===== config.mk =====
export PLATFORM = ihp-sg13g2
export DESIGN_NAME = subneg_mem_seq_flat
export DESIGN_NICKNAME = d
export VERILOG_FILES = /design/src/rtl/subneg_pkg.sv /design/src/rtl/subneg_mem_seq_if.sv /design/src/rtl/subneg_phase_timer.sv /design/src/rtl/subneg_mem_seq.sv /design/src/flat_wrapper.sv
export SDC_FILE = /design/constraint.sdc
export NUM_CORES = 1
export LEC_CHECK = 0
export ABC_AREA = 1
export BUFFER_PORTS_ARGS = -buffer_cell sg13g2_buf_2
export CAP_MARGIN = 20
export CORE_MARGIN = 20
export CORE_UTILIZATION = 40
export CTS_CLUSTER_SIZE = 7
export DETAILED_ROUTE_END_ITERATION = 10
export PLACE_DENSITY = 0.68
export SLEW_MARGIN = 10
export SYNTH_ARGS = -nofsm -noshare
export SYNTH_HDL_FRONTEND = slang
export SYNTH_HIERARCHICAL = 1
export SYNTH_SLANG_ARGS = --single-unit

===== constraint.sdc =====
create_clock -name clk -period 2.5 [get_ports clk]
set_clock_uncertainty 0.1 [all_clocks]
set_input_delay 0.375 -clock clk [delete_from_list [all_inputs] [get_ports clk]]
set_output_delay 0.375 -clock clk [all_outputs]
set_load 0.005 [all_outputs]

===== src/rtl/subneg_pkg.sv =====
// Shared types and constants for the SUBNEG external-memory bus sequencer.
package subneg_pkg;

  typedef enum logic [2:0] {
    IDLE   = 3'd0,
    ADDR   = 3'd1,
    HOLD   = 3'd2,
    RD     = 3'd3,
    SAMPLE = 3'd4,
    WDATA  = 3'd5,
    WSTB   = 3'd6,
    DONE   = 3'd7
  } state_e;

  localparam logic [7:0] DISP_ADDR_DEFAULT = 8'd21;
  localparam logic [7:0] BUS_DRIVE         = 8'hFF;
  localparam logic [7:0] BUS_RELEASE       = 8'h00;

  // Phase counters count down to zero, so a phase of n cycles loads n-1.
  function automatic logic [3:0] phase_load(input int unsigned n);
    return 4'(n - 1);
  endfunction

endpackage


===== src/rtl/subneg_mem_seq_if.sv =====
// Core request/response and pad-bus signals of the SUBNEG memory sequencer.
// Handshake: the core raises req with we/addr/wdata and holds req until it sees the one-cycle ack pulse.
interface subneg_mem_seq_if;
  logic       req;
  logic       we;
  logic [7:0] addr;
  logic [7:0] wdata;
  logic [7:0] rdata;
  logic       ack;
  logic [7:0] bus_out;
  logic [7:0] bus_oe;
  logic [7:0] bus_in;
  logic       le;
  logic       moe;
  logic       mwe;
  logic [7:0] disp;

  modport master (
    output req, we, addr, wdata, bus_in,
    input  rdata, ack, bus_out, bus_oe, le, moe, mwe, disp
  );

  modport slave (
    input  req, we, addr, wdata, bus_in,
    output rdata, ack, bus_out, bus_oe, le, moe, mwe, disp
  );
endinterface


===== src/rtl/subneg_phase_timer.sv =====
// 4-bit loadable down-counter with zero flag; times the ADDR, RD and WSTB phases.
module subneg_phase_timer (
  input  logic       clk,
  input  logic       rst_n,
  input  logic       load,
  input  logic [3:0] load_val,
  input  logic       dec,
  output logic       zero
);

  logic [3:0] cnt_q, cnt_d;

  always_comb begin
    cnt_d = cnt_q;
    if (load)                     cnt_d = load_val;
    else if (dec && cnt_q != 4'd0) cnt_d = cnt_q - 4'd1;
  end

  always_ff @(posedge clk or negedge rst_n) begin
    if (!rst_n) cnt_q <= 4'd0;
    else        cnt_q <= cnt_d;
  end

  assign zero = (cnt_q == 4'd0);

endmodule


===== src/rtl/subneg_mem_seq.sv =====
// SUBNEG external-memory bus sequencer: core word requests -> LE/MOE/MWE cycles on the muxed pad bus.
// Optional memory-mapped display register enabled by defining SUBNEG_DISPLAY_EN.
module subneg_mem_seq
  import subneg_pkg::*;
#(
  parameter int unsigned LE_CYCLES = 1,
  parameter int unsigned RD_WAIT   = 1,
  parameter int unsigned WR_CYCLES = 1,
  parameter logic [7:0]  DISP_ADDR = DISP_ADDR_DEFAULT
) (
  input  logic             clk,
  input  logic             rst_n,
  subneg_mem_seq_if.slave  io,
  output state_e           state_dbg
);

  state_e     state_q, state_d;
  logic       we_q, we_d;
  logic [7:0] addr_q, addr_d;
  logic [7:0] wdata_q, wdata_d;
  logic       disp_hit_q, disp_hit_d;

  logic       le_q, le_d;
  logic       moe_q, moe_d;
  logic       mwe_q, mwe_d;
  logic       ack_q, ack_d;
  logic [7:0] bus_oe_q, bus_oe_d;
  logic [7:0] bus_out_q, bus_out_d;
  logic [7:0] rdata_q, rdata_d;

  logic       tmr_load;
  logic [3:0] tmr_load_val;
  logic       tmr_dec;
  logic       tmr_zero;
  logic       disp_hit_now;

`ifdef SUBNEG_DISPLAY_EN
  assign disp_hit_now = io.we && (io.addr == DISP_ADDR);
`else
  assign disp_hit_now = io.we && (io.addr == DISP_ADDR) && 1'b0;
`endif

  subneg_phase_timer u_timer (
    .clk      (clk),
    .rst_n    (rst_n),
    .load     (tmr_load),
    .load_val (tmr_load_val),
    .dec      (tmr_dec),
    .zero     (tmr_zero)
  );

  always_comb begin
    state_d      = state_q;
    we_d         = we_q;
    addr_d       = addr_q;
    wdata_d      = wdata_q;
    disp_hit_d   = disp_hit_q;
    tmr_load     = 1'b0;
    tmr_load_val = 4'd0;
    tmr_dec      = 1'b0;
    case (state_q)
      IDLE: begin
        if (io.req) begin
          we_d       = io.we;
          addr_d     = io.addr;
          wdata_d    = io.wdata;
          disp_hit_d = disp_hit_now;
          if (disp_hit_now) begin
            state_d = DONE;
          end else begin
            state_d      = ADDR;
            tmr_load     = 1'b1;
            tmr_load_val = phase_load(LE_CYCLES);
          end
        end
      end
      ADDR: begin
        if (tmr_zero) state_d = HOLD;
        else          tmr_dec = 1'b1;
      end
      HOLD: begin
        if (we_q) begin
          state_d = WDATA;
        end else begin
          state_d      = RD;
          tmr_load     = 1'b1;
          tmr_load_val = phase_load(RD_WAIT);
        end
      end
      RD: begin
        if (tmr_zero) state_d = SAMPLE;
        else          tmr_dec = 1'b1;
      end
      SAMPLE: state_d = DONE;
      WDATA: begin
        state_d      = WSTB;
        tmr_load     = 1'b1;
        tmr_load_val = phase_load(WR_CYCLES);
      end
      WSTB: begin
        if (tmr_zero) state_d = DONE;
        else          tmr_dec = 1'b1;
      end
      DONE:    state_d = IDLE;
      default: state_d = IDLE;
    endcase
  end

  // Pad outputs are registered images of the current state, so every strobe lags the state by one cycle.
  always_comb begin
    le_d      = (state_q == ADDR);
    moe_d     = (state_q == RD) || (state_q == SAMPLE);
    mwe_d     = (state_q == WSTB);
    ack_d     = (state_q == DONE);
    bus_oe_d  = BUS_RELEASE;
    bus_out_d = 8'h00;
    rdata_d   = rdata_q;
    case (state_q)
      ADDR, HOLD: begin
        bus_oe_d  = BUS_DRIVE;
        bus_out_d = addr_q;
      end
      WDATA, WSTB: begin
        bus_oe_d  = BUS_DRIVE;
        bus_out_d = wdata_q;
      end
      DONE: begin
        if (we_q && !disp_hit_q) begin
          bus_oe_d  = BUS_DRIVE;
          bus_out_d = wdata_q;
        end
        // This edge closes the last cycle in which moe is visible on the pads.
        if (!we_q) rdata_d = io.bus_in;
      end
      default: ;
    endcase
  end

  always_ff @(posedge clk or negedge rst_n) begin
    if (!rst_n) begin
      state_q    <= IDLE;
      we_q       <= 1'b0;
      addr_q     <= 8'h00;
      wdata_q    <= 8'h00;
      disp_hit_q <= 1'b0;
      le_q       <= 1'b0;
      moe_q      <= 1'b0;
      mwe_q      <= 1'b0;
      ack_q      <= 1'b0;
      bus_oe_q   <= BUS_RELEASE;
      bus_out_q  <= 8'h00;
      rdata_q    <= 8'h00;
    end else begin
      state_q    <= state_d;
      we_q       <= we_d;
      addr_q     <= addr_d;
      wdata_q    <= wdata_d;
      disp_hit_q <= disp_hit_d;
      le_q       <= le_d;
      moe_q      <= moe_d;
      mwe_q      <= mwe_d;
      ack_q      <= ack_d;
      bus_oe_q   <= bus_oe_d;
      bus_out_q  <= bus_out_d;
      rdata_q    <= rdata_d;
    end
  end

`ifdef SUBNEG_DISPLAY_EN
  logic [7:0] disp_q, disp_d;

  always_comb begin
    disp_d = disp_q;
    if (state_q == DONE && disp_hit_q) disp_d = wdata_q;
  end

  always_ff @(posedge clk or negedge rst_n) begin
    if (!rst_n) disp_q <= 8'h00;
    else        disp_q <= disp_d;
  end

  assign io.disp = disp_q;
`else
  assign io.disp = 8'h00;
`endif

  assign io.le      = le_q;
  assign io.moe     = moe_q;
  assign io.mwe     = mwe_q;
  assign io.ack     = ack_q;
  assign io.bus_oe  = bus_oe_q;
  assign io.bus_out = bus_out_q;
  assign io.rdata   = rdata_q;
  assign state_dbg  = state_q;

endmodule


===== src/flat_wrapper.sv =====
// flat-port wrapper written by rule: the top's interface ports become plain ports
module subneg_mem_seq_flat import subneg_pkg::*;
#(
  parameter int unsigned LE_CYCLES = 1,
  parameter int unsigned RD_WAIT   = 1,
  parameter int unsigned WR_CYCLES = 1,
  parameter logic [7:0]  DISP_ADDR = DISP_ADDR_DEFAULT
)
  (clk, rst_n, state_dbg, io_req, io_we, io_addr, io_wdata, io_bus_in, io_rdata, io_ack, io_bus_out, io_bus_oe, io_le, io_moe, io_mwe, io_disp);
  subneg_mem_seq_if io_i ();
  input  logic clk;
  input  logic rst_n;
  output state_e state_dbg;
  input wire logic [$bits(io_i.req)-1:0] io_req;
  input wire logic [$bits(io_i.we)-1:0] io_we;
  input wire logic [$bits(io_i.addr)-1:0] io_addr;
  input wire logic [$bits(io_i.wdata)-1:0] io_wdata;
  input wire logic [$bits(io_i.bus_in)-1:0] io_bus_in;
  output wire logic [$bits(io_i.rdata)-1:0] io_rdata;
  output wire logic [$bits(io_i.ack)-1:0] io_ack;
  output wire logic [$bits(io_i.bus_out)-1:0] io_bus_out;
  output wire logic [$bits(io_i.bus_oe)-1:0] io_bus_oe;
  output wire logic [$bits(io_i.le)-1:0] io_le;
  output wire logic [$bits(io_i.moe)-1:0] io_moe;
  output wire logic [$bits(io_i.mwe)-1:0] io_mwe;
  output wire logic [$bits(io_i.disp)-1:0] io_disp;
  assign io_i.req = io_req;
  assign io_i.we = io_we;
  assign io_i.addr = io_addr;
  assign io_i.wdata = io_wdata;
  assign io_i.bus_in = io_bus_in;
  assign io_rdata = io_i.rdata;
  assign io_ack = io_i.ack;
  assign io_bus_out = io_i.bus_out;
  assign io_bus_oe = io_i.bus_oe;
  assign io_le = io_i.le;
  assign io_moe = io_i.moe;
  assign io_mwe = io_i.mwe;
  assign io_disp = io_i.disp;
  subneg_mem_seq #(.LE_CYCLES(LE_CYCLES), .RD_WAIT(RD_WAIT), .WR_CYCLES(WR_CYCLES), .DISP_ADDR(DISP_ADDR)) u_core (.clk(clk), .rst_n(rst_n), .io(io_i), .state_dbg(state_dbg));
endmodule

==> results.yml, run 1 <==
logic_synthesis:
  ys_ff_latch: 45
  synth_seq_area_share: 0.591
  synth_area_per_cell_um2: 15.8
  ys_warn_count: 5
  netlist_area_mm2: 0.00373
  netlist_top_cells_area: "dfrbpq_1 59%, nand2_1 9.5%, o21ai_1 7.3%"
  yosys.area.top_type: "dfrbpq_1"
  netlist_instances: 236
  yosysTopAreaCellShare: 0.591
  synth_cell_types: 21
timing:
  worstMarginPinSlew_ps: 252
  rsz0062_at_grt: "false"
  worst_slack_ps: 1050
  drv_fanout: 0
  setup_viol: 0
  fin_crit_sh: 0.578
  setup_tns_ps: 0
  max_slew_margin: 0.899
  final-max-slew-violation-count: 0
  fmax_ghz: 0.692
  finalCriticalPeriod_ps: 1450
  hold_violations: 0
clocking:
  tritoncts: "done"
  holdBufCountCts: 0
  cts_setup_buffers: 0
  root_buffer: "buf_4"
  clockBufferDepth: 2
  postCtsResizedCells: 0
  cts_made_buffers: 9
  clock_latency_ps: 220
  cts_sinks: 45
  cts.clk_slew.worst_paths_ps: 40
  htreeDepth: 3
power:
  ir_worst_vdd_uv: 3570
  switchingPower_w: 0.000681
  pwr-share-seq: 0.593
  clkPwrFrac: 0.112
  p_leak_nw: 290
  p_total_w: 0.00257
  swShare: 0.265
  p_int_w: 0.00189
  p_per_area_mw_per_mm2: 584
  combinationalPowerShare: 0.296
grt:
  antenna_found_initial: 0
  metal2_usage: 0.111
  grt-ovfl-total: 0
  use_metal4: 0
  metal3_usage: 0.0863
  top_usage_layer: "Metal2"
  grt_max_degree: 9
  track_usage: 0.0487
  grt_pass1_wl_mm: 9.95
  grt_pass1_vias: 1691
critical_path:
  crit_chain: "nor2_2 -> nand3_1 -> buf_1 -> buf_1 -> buf_1 -> buf_1 -> nand2_1 -> o21ai_1"
  cp-end-kind: "flop"
  cp_slowest_cell: "dfrbpq_1"
  critical_path.max_fanout: 8
  required_ps: 2490
  path_class: "flop to flop"
  crit_path_start_kind: "flop"
  cp_top_family: "buffers and inverters"
  cpMostUsedCell: "buf_1"
  max_stage_delay_ps: 290
  worstPathArrival_ps: 1440
  path_buf_inv: 4
finish:
  num_antenna_cells: 0
  area_delta_synth_final_pct: 17.9
  final_nets: 339
  drive_gt1_frac: 0.247
  design_area_mm2: 0.00440
floorplanning:
  die_w_um: 137
  initial_utilization: 0.429
  core_area_mm2: 0.00871
  rows: 24
  ioPinCount: 67
  dieArea_mm2: 0.0187
  taps: 0
  die_y_um: 137
placed_design:
  gp_congestion: 0.499
  hpwl_mm: 5.20
  post-place-ws_ps: 990
  post_dp_cell_area_mm2: 0.00425
  port_buffers: 58
flow_run:
  max_cap_viol_count: 0
detailed_routing:
  drt_iter0_drc: 52
  routed_wl_mm: 6.43
  via_per_inst: 5.09
  wl_per_cell_um: 20.6
  num_vias: 1588
  drc: 0
  detail-route-antenna-nets: 0
  firstDrtPassIters: 4
status:
  outcome: "finished clean"
worst_hold_path:
  min_path_type: "flop to flop"
-- path summary, 6_finish.rpt --
| path | start | endpoint | slack, ps | cells past startpoint |
|---|---|---|---|---|
| worst max-delay path | u_core/state_dbg[2] | u_core/addr_q[6] | 1050 | 8 |
| worst min-delay path | u_core/addr_q[7] | u_core/io.bus_out[7] | 190 | 2 |
| worst max register to register | u_core/state_dbg[2] | u_core/addr_q[6] | 1050 | 8 |
| worst min register to register | u_core/addr_q[7] | u_core/io.bus_out[7] | 190 | 2 |
| max in group asynchronous | rst_n | u_core/io.rdata[6] | 1480 | 3 |
| min in group asynchronous | rst_n | u_core/addr_q[0] | 280 | 1 |
-- power by group through the flow --
| stage | sequential, W | clock [W] | combinational, W |
|---|---|---|---|
| 2_1_floorplan | 0.00153 | 0 | 0.000493 |
| 3_3_place_gp | 0.00153 | 0 | 0.000761 |
| 3_5_place_dp | 0.00154 | 0 | 0.000771 |
| 4_1_cts | 0.00153 | 0.000298 | 0.000774 |
| 5_1_grt | 0.00155 | 0.000319 | 0.000875 |
| 6_report | 0.00152 | 0.000287 | 0.000760 |
-- flip-flops by register name, indices dropped and copies added (netlist names) --
name / flops
u_core/io.mwe: 1
u_core/we_q: 1
u_core/io.ack: 1
u_core/state_dbg: 3
u_core/addr_q: 8
u_core/io.rdata: 8
u_core/io.bus_oe: 1
u_core/wdata_q: 8
u_core/u_timer/cnt_q: 4
u_core/io.moe: 1
u_core/io.le: 1
u_core/io.bus_out: 8
-- final cells by class --
type	count	area [µm²]
clock buffer	9	131
tie	12	87.1
fill	513	4310
sequential	45	2200
inverter	36	200
timing repair buffer	74	642
clock inverter	3	16.3
multi-input combinational	133	1120
-- synthesized netlist by cell type (all sizes together) --
cell / instances
tielo: 1
nor2b: 3
o21ai: 30
dfrbpq: 45
nand2: 53
nand3b: 1
inv: 36
buf: 21
nand3: 11
nor2: 18
nor3: 2
a21oi: 11
nand2b: 2
xnor2: 2
-- stage by stage --
stage | hold WS, ps | utilization | cells
2_1_floorplan | 168 | - | 247
3_3_place_gp | 176 | 0.489 | 300
3_5_place_dp | 178 | 0.489 | 300
4_1_cts | 191 | 0.505 | 312
5_1_grt | 210 | 0.505 | 312
6_report | 191 | 0.505 | 312
-- cells by family (layout without fill, tap and decap cells) --
logic type / Yosys count / in the layout / synth area share
buf+inv: 57 / 122 / 0.107
xor+xnor: 2 / 2 / 0.00778
other cells: 1 / 12 / 0.00194
compound gates: 41 / 41 / 0.0997
simple gates: 90 / 90 / 0.193
flops: 45 / 45 / 0.591
-- worst reg2reg max path: stages, from the launching register on --
cell and delay (ps):
dfrbpq_1 290, nor2_2 100, nand3_1 60, buf_1 150, buf_1 180, buf_1 160
buf_1 170, nand2_1 70, o21ai_1 40
-- layout by cell type, fill, tap and decap left out --
cell type	instances
buf_2	58
buf_4	9
xnor2_1	2
nor3_1	2
nand3b_1	1
tielo	12
inv_2	2
nor2b_1	2
nor2_1	15
nor2b_2	1
o21ai_1	30
inv_1	37
nor2_2	3
nand2b_1	2
a21oi_1	11
buf_1	16
dfrbpq_1	45
nand2_1	49
nand2_2	4
nand3_1	11
-- routing by layer --
metal	routed length [µm]	up-vias
Metal1	-	898
Metal2	3230	679
Metal3	3150	11
Metal4	45	0
Metal5	0	-
Power figures use the tool's default switching activity.
==> run 2, diff against run 1 <==
--- a/config.mk
+++ b/config.mk
@@ -5,7 +5,7 @@
 export SDC_FILE = /design/constraint.sdc
 export NUM_CORES = 1
 export LEC_CHECK = 0
-export ABC_AREA = 1
+export ABC_AREA = 0
 export BUFFER_PORTS_ARGS = -buffer_cell sg13g2_buf_2
 export CAP_MARGIN = 20
 export CORE_MARGIN = 20
==> constraint.sdc (replaced) <==
create_clock -name clk -period 1.4 [get_ports clk]
set_clock_uncertainty 0.1 [all_clocks]
set_input_delay 0.21 -clock clk [delete_from_list [all_inputs] [get_ports clk]]
set_output_delay 0.21 -clock clk [all_outputs]
set_load 0.005 [all_outputs]
==> results.yml, run 2 <==
status:
  outcome: "finished clean"
logic_synthesis:
  synth_common_cells: "45 x dfrbpq_1, 27 x mux2_1, 18 x buf_1, 17 x nor2_1"
  synth_seq_area_share: 0.611
  netlist_instances: 172
  ys_warn_count: 5
  synthFlopType: "dfrbpq_1"
  synth_most_common_cell: "dfrbpq_1"
  yosys.area.top_type: "dfrbpq_1"
  netlist_area_mm2: 0.00361
  netlist_top_cells_area: "dfrbpq_1 61%, mux2_1 14%, buf_1 3.6%"
  synth_area_per_cell_um2: 21.0
  synth_cell_types: 26
  yosysTopAreaCellShare: 0.611
  ys_ff_latch: 45
detailed_routing:
  wl_per_cell_um: 25.7
  dr_wl_metal3_mm: 2.64
  route.metal4.wl_um: 21
  num_vias: 1306
  metal2Wirelength_mm: 3.77
  firstDrtPassIters: 4
  routed_wl_mm: 6.43
  drt_iter0_drc: 19
  topRoutingLayerUsed: "Metal4"
  detail-route-antenna-nets: 0
  via_per_inst: 5.22
  drc: 0
clocking:
  cts_setup_buffers: 0
  root_buffer: "buf_4"
  cts_made_buffers: 9
  tritoncts: "done"
  cts_sinks: 45
  htreeDepth: 3
  clock_latency_ps: 220
  cts.clk_slew.worst_paths_ps: 50
  clockBufferDepth: 2
  postCtsResizedCells: 0
  holdBufCountCts: 0
placed_design:
  dp.cells: 238
  port_buffers: 58
  gp_congestion: 0.506
  hpwl_mm: 5.13
timing:
  setup_viol: 0
  rsz0062_at_grt: "false"
  max_slew_margin: 0.854
  setup_tns_ps: 0
  fin_crit_sh: 0.912
  worstMarginPinSlew_ps: 367
  final-max-slew-violation-count: 0
  finalCriticalPeriod_ps: 1280
  fmax_ghz: 0.783
  drv_fanout: 0
  hold_violations: 0
grt:
  grt_pass1_wl_mm: 9.48
  antenna_found_initial: 0
  grt-ovfl-total: 0
  grt_pass1_vias: 1433
  track_usage: 0.0494
  grt_max_degree: 9
finish:
  num_antenna_cells: 0
  final_nets: 277
  final_common_cell: "buf_2"
  drive_gt1_frac: 0.296
  final_cell_mix: "58 x buf_2, 45 x dfrbpq_1, 27 x mux2_1"
  layout.cells.non_filler: 250
  area_delta_synth_final_pct: 18.7
flow_run:
  max_cap_viol_count: 0
power:
  ir_worst_vdd_uv: 8350
  p_leak_nw: 291
  p_per_area_mw_per_mm2: 1100
worst_hold_path:
  hold_depth: 2
  min_path_type: "input port to flop"
floorplanning:
  initial_utilization: 0.421
  ioPinCount: 67
  core_area_mm2: 0.00858
  die_y_um: 135
  rows: 24
  taps: 0
  die_w_um: 135
  dieArea_mm2: 0.0182
critical_path:
  worstPathArrival_ps: 1280
  path_class: "flop to flop"
  cp-end-kind: "flop"
  r2r_cells: 6
  required_ps: 1410
  r2r_setup_slack_ps: 120
  critical_path.max_fanout: 8
  crit_path_start_kind: "flop"
run 2: changes by cell type after synthesis, moves of 9 or more:
cell and delta:
o21ai_1 -20, inv_1 -31, and2_1 +10, mux2_1 +27
nand3_1 -9, nand2_1 -44
run 2: layout make-up:
| type | instances | area (µm²) |
|---|---|---|
| inverter | 4 | 23.6 |
| clock buffer | 9 | 131 |
| timing repair buffer | 77 | 664 |
| sequential | 45 | 2200 |
| fill | 499 | 4290 |
| multi-input combinational | 100 | 1160 |
| clock inverter | 3 | 16.3 |
| tie | 12 | 87.1 |
run 2: per-layer routing:
layer / vias up / global-route usage
Metal2: 559 / 0.125
Metal4: 0 / 0
Metal1: 743 / -
Metal3: 4 / 0.0779
Metal5: - / 0
run 2: path summary, 6_finish.rpt:
path | start | endpoint
min in group asynchronous | rst_n | u_core/io.rdata[7]
max reg2reg | u_core/state_dbg[2] | u_core/u_timer/cnt_q[2]
max | u_core/state_dbg[2] | u_core/u_timer/cnt_q[2]
max in group asynchronous | rst_n | u_core/we_q
min | io_wdata[7] | u_core/wdata_q[7]
min reg2reg | u_core/wdata_q[1] | u_core/wdata_q[1]
run 2: metrics by stage:
stage                     utilization  power (W)  hold WS, ps  setup slack, ps  area [µm²]
after floorplan                     -    0.00375          191              210        3690
after global placement          0.482    0.00420          207              199        4140
after detailed placement        0.482    0.00423          209              121        4140
after CTS                       0.499    0.00475         61.3              128        4280
after global routing            0.499    0.00497         47.1             20.9        4280
final                           0.499    0.00469         73.3              123        4280
run 2: report_power, final:
| part | switching [W] | total [W] | internal (W) |
|---|---|---|---|
| sequential | 0.000227 | 0.00280 | 0.00258 |
| clock | 0.000267 | 0.000510 | 0.000243 |
| combinational | 0.000624 | 0.00138 | 0.000753 |
| total | 0.00112 | 0.00469 | 0.00357 |
run 2: kinds of logic after synthesis:
family,Yosys count,synth area share
AOI/OAI and AO/OA,24,0.0628
buffers and inverters,26,0.0664
DFF,45,0.611
muxes,27,0.136
other,1,0.00201
and+or+nand+nor,49,0.122
run 2: worst max-delay path: stages (launching register included):
cell,delay (ps)
dfrbpq_1,250
buf_1,140
nand2b_1,100
o21ai_1,320
nor2b_1,100
o21ai_1,60
nand3_1,80
==> run 3, diff against run 2 <==
--- a/config.mk
+++ b/config.mk
@@ -12,9 +12,8 @@
 export CORE_UTILIZATION = 40
 export CTS_CLUSTER_SIZE = 7
 export DETAILED_ROUTE_END_ITERATION = 10
-export PLACE_DENSITY = 0.68
+export PLACE_DENSITY = 0.69
 export SLEW_MARGIN = 10
 export SYNTH_ARGS = -nofsm -noshare
 export SYNTH_HDL_FRONTEND = slang
-export SYNTH_HIERARCHICAL = 1
 export SYNTH_SLANG_ARGS = --single-unit
==> results.yml, run 3 <==
detailed_routing:
  num_vias: 1269
  drc: 0
  via_per_inst: 5.47
  detail-route-antenna-nets: 0
  wl_per_cell_um: 26.1
  routed_wl_mm: 6.05
  firstDrtPassIters: 3
  drt_iter0_drc: 48
clocking:
  root_buffer: "buf_4"
  cts_setup_buffers: 0
  clock_latency_ps: 230
  cts.clk_slew.worst_paths_ps: 50
  cts_made_buffers: 9
  postCtsResizedCells: 0
  clockBufferDepth: 2
  htreeDepth: 3
  holdBufCountCts: 0
  tritoncts: "done"
  cts_sinks: 45
finish:
  design_area_mm2: 0.00423
  drive_gt1_frac: 0.319
  area_delta_synth_final_pct: 18.0
  final_common_cell: "buf_2"
  regArea_mm2: 0.00220
  num_antenna_cells: 0
  multi_input_area_mm2: 0.00108
  final_util: 0.495
  final.fill_count: 494
  final_nets: 259
  final_cell_mix: "60 x buf_2, 45 x dfrbpq_1, 25 x mux2_1"
critical_path:
  path_buf_inv: 3
  r2r_setup_slack_ps: 190
  worstPathArrival_ps: 1220
  path_class: "flop to flop"
  r2r_start: "u_core.state_dbg[1]"
  cp_top_family: "buffers and inverters"
  cp_slowest_cell: "dfrbpq_1"
  critical_path.max_fanout: 8
  cp-end-kind: "flop"
  r2r-end: "u_core.io.rdata[5]"
  max_stage_delay_ps: 240
  crit_chain: "buf_4 -> inv_16 -> nor4_2 -> buf_1 -> mux2_1"
  crit_path_start_kind: "flop"
  required_ps: 1410
  r2r_cells: 5
timing:
  hold_violations: 0
  holdWs_ps: 70.0
  rsz0062_at_grt: "false"
  fin_crit_sh: 0.862
  finalCriticalPeriod_ps: 1210
  fmax_ghz: 0.829
  setup_tns_ps: 0
  final-max-slew-violation-count: 0
  drv_fanout: 0
  setup_viol: 0
  max_slew_margin: 0.876
  worstMarginPinSlew_ps: 311
floorplanning:
  taps: 0
  die_w_um: 135
  die_y_um: 135
  ioPinCount: 67
  initial_utilization: 0.420
  dieArea_mm2: 0.0181
  core_area_mm2: 0.00853
  rows: 24
power:
  ir_worst_vdd_uv: 5920
  p_leak_nw: 292
  p_total_w: 0.00442
  combinationalPowerShare: 0.275
  p_int_w: 0.00343
  swShare: 0.224
  switchingPower_w: 0.000989
  p_per_area_mw_per_mm2: 1050
  pwr-share-seq: 0.609
  clkPwrFrac: 0.116
logic_synthesis:
  ys_ff_latch: 45
  synth_simple_gate_area_share: 0.0977
  netlist_area_mm2: 0.00358
  netlist_instances: 158
  synthFlopType: "dfrbpq_1"
  synth_mux_area_frac: 0.127
  synth_xor_xnor_area_share: 0.00405
  yosysTopAreaCellShare: 0.615
  yosys.area.top_type: "dfrbpq_1"
  synth_seq_area_share: 0.615
  ys_warn_count: 1
  synth_comb_area_leader: "multiplexers"
  synth_cell_types: 28
  netlist_top_cells_area: "dfrbpq_1 62%, mux2_1 13%, buf_1 3.4%"
  synth_common_cells: "45 x dfrbpq_1, 25 x mux2_1, 17 x buf_1, 9 x and2_1, 9 x o21ai_1"
  synth_most_common_cell: "dfrbpq_1"
  synth_area_per_cell_um2: 22.7
  synth_compound_area_frac: 0.0734
worst_hold_path:
  holdCritStartpoint: "io_we"
  min_path_type: "input port to flop"
  hold_depth: 2
  min_to: "u_core.we_q"
placed_design:
  gp_congestion: 0.532
  post_dp_cell_area_mm2: 0.00408
  port_buffers: 58
  hpwl_mm: 4.81
grt:
  grt_max_degree: 9
  grt_pass1_vias: 1380
  track_usage: 0.0480
  grt-ovfl-total: 0
  grt_pass1_wl_mm: 9.15
  antenna_found_initial: 0
status:
  outcome: "finished clean"
flow_run:
  max_cap_viol_count: 0
-- run 3: changes by cell type after synthesis, moves of 2 or more --
cell	before	now
nand2_1	5	3
a21o_1	1	8
a22oi_1	3	1
nor2_1	17	3
a21oi_1	10	6
mux2_1	27	25
or2_1	0	2
or4_1	0	2
nand2b_1	3	1
nor3_1	1	6
buf_8	3	1
-- run 3: routing by layer --
metal	GRT usage	routed length [µm]	vias to the layer above
Metal5	0	0	-
Metal3	0.0811	2990	12
Metal4	0	44	0
Metal1	-	-	706
Metal2	0.115	3020	551
-- run 3: how the worst max path moves through the flow --
stage	from	endpoint	slack, ps	cells after the start
2_1_floorplan	u_core.state_dbg[0]	u_core.io.rdata[0]	260	4
3_3_place_gp	u_core.state_dbg[0]	u_core.io.bus_out[3]	230	5
3_5_place_dp	u_core.state_dbg[1]	u_core.io.rdata[1]	200	5
4_1_cts	u_core.state_dbg[1]	u_core.io.rdata[1]	180	5
5_1_grt	u_core.state_dbg[0]	u_core.io.bus_out[6]	110	5
6_report	u_core.state_dbg[1]	u_core.io.rdata[5]	190	5
-- run 3: stage by stage --
| stage | setup WS (ps) | std cells |
|---|---|---|
| floorplan | 257 | 165 |
| global placement | 234 | 220 |
| detailed placement | 199 | 220 |
| CTS | 181 | 232 |
| global route | 114 | 232 |
| finish | 193 | 232 |
-- run 3: layout make-up --
type	instances	share of cell area
clock buffers	9	0.0309
clock inverters	3	0.00386
inverters	5	0.0163
multi-input cells	86	0.256
flip-flops and latches	45	0.521
tie cells	8	0.0137
repair buffers	76	0.158
-- run 3: power groups by stage --
stage	registers, W	clock network, W	logic [W]
after global routing	0.00274	0.000573	0.00133
after floorplan	0.00267	0	0.000844
after global placement	0.00272	0	0.00121
final	0.00269	0.000514	0.00121
after CTS	0.00270	0.000526	0.00124
after detailed placement	0.00273	0	0.00122
-- run 3: cells by family after synthesis --
group / after synthesis
other cells: 1
mux: 25
compound gates: 25
buf+inv: 26
xor+xnor: 1
flops: 45
simple gates: 35
-- run 3: worst reg2reg max path: stages (launching register included) --
cell      delay [ps]
dfrbpq_1         240
buf_4            180
inv_16            40
nor4_2           100
buf_1            220
mux2_1           210
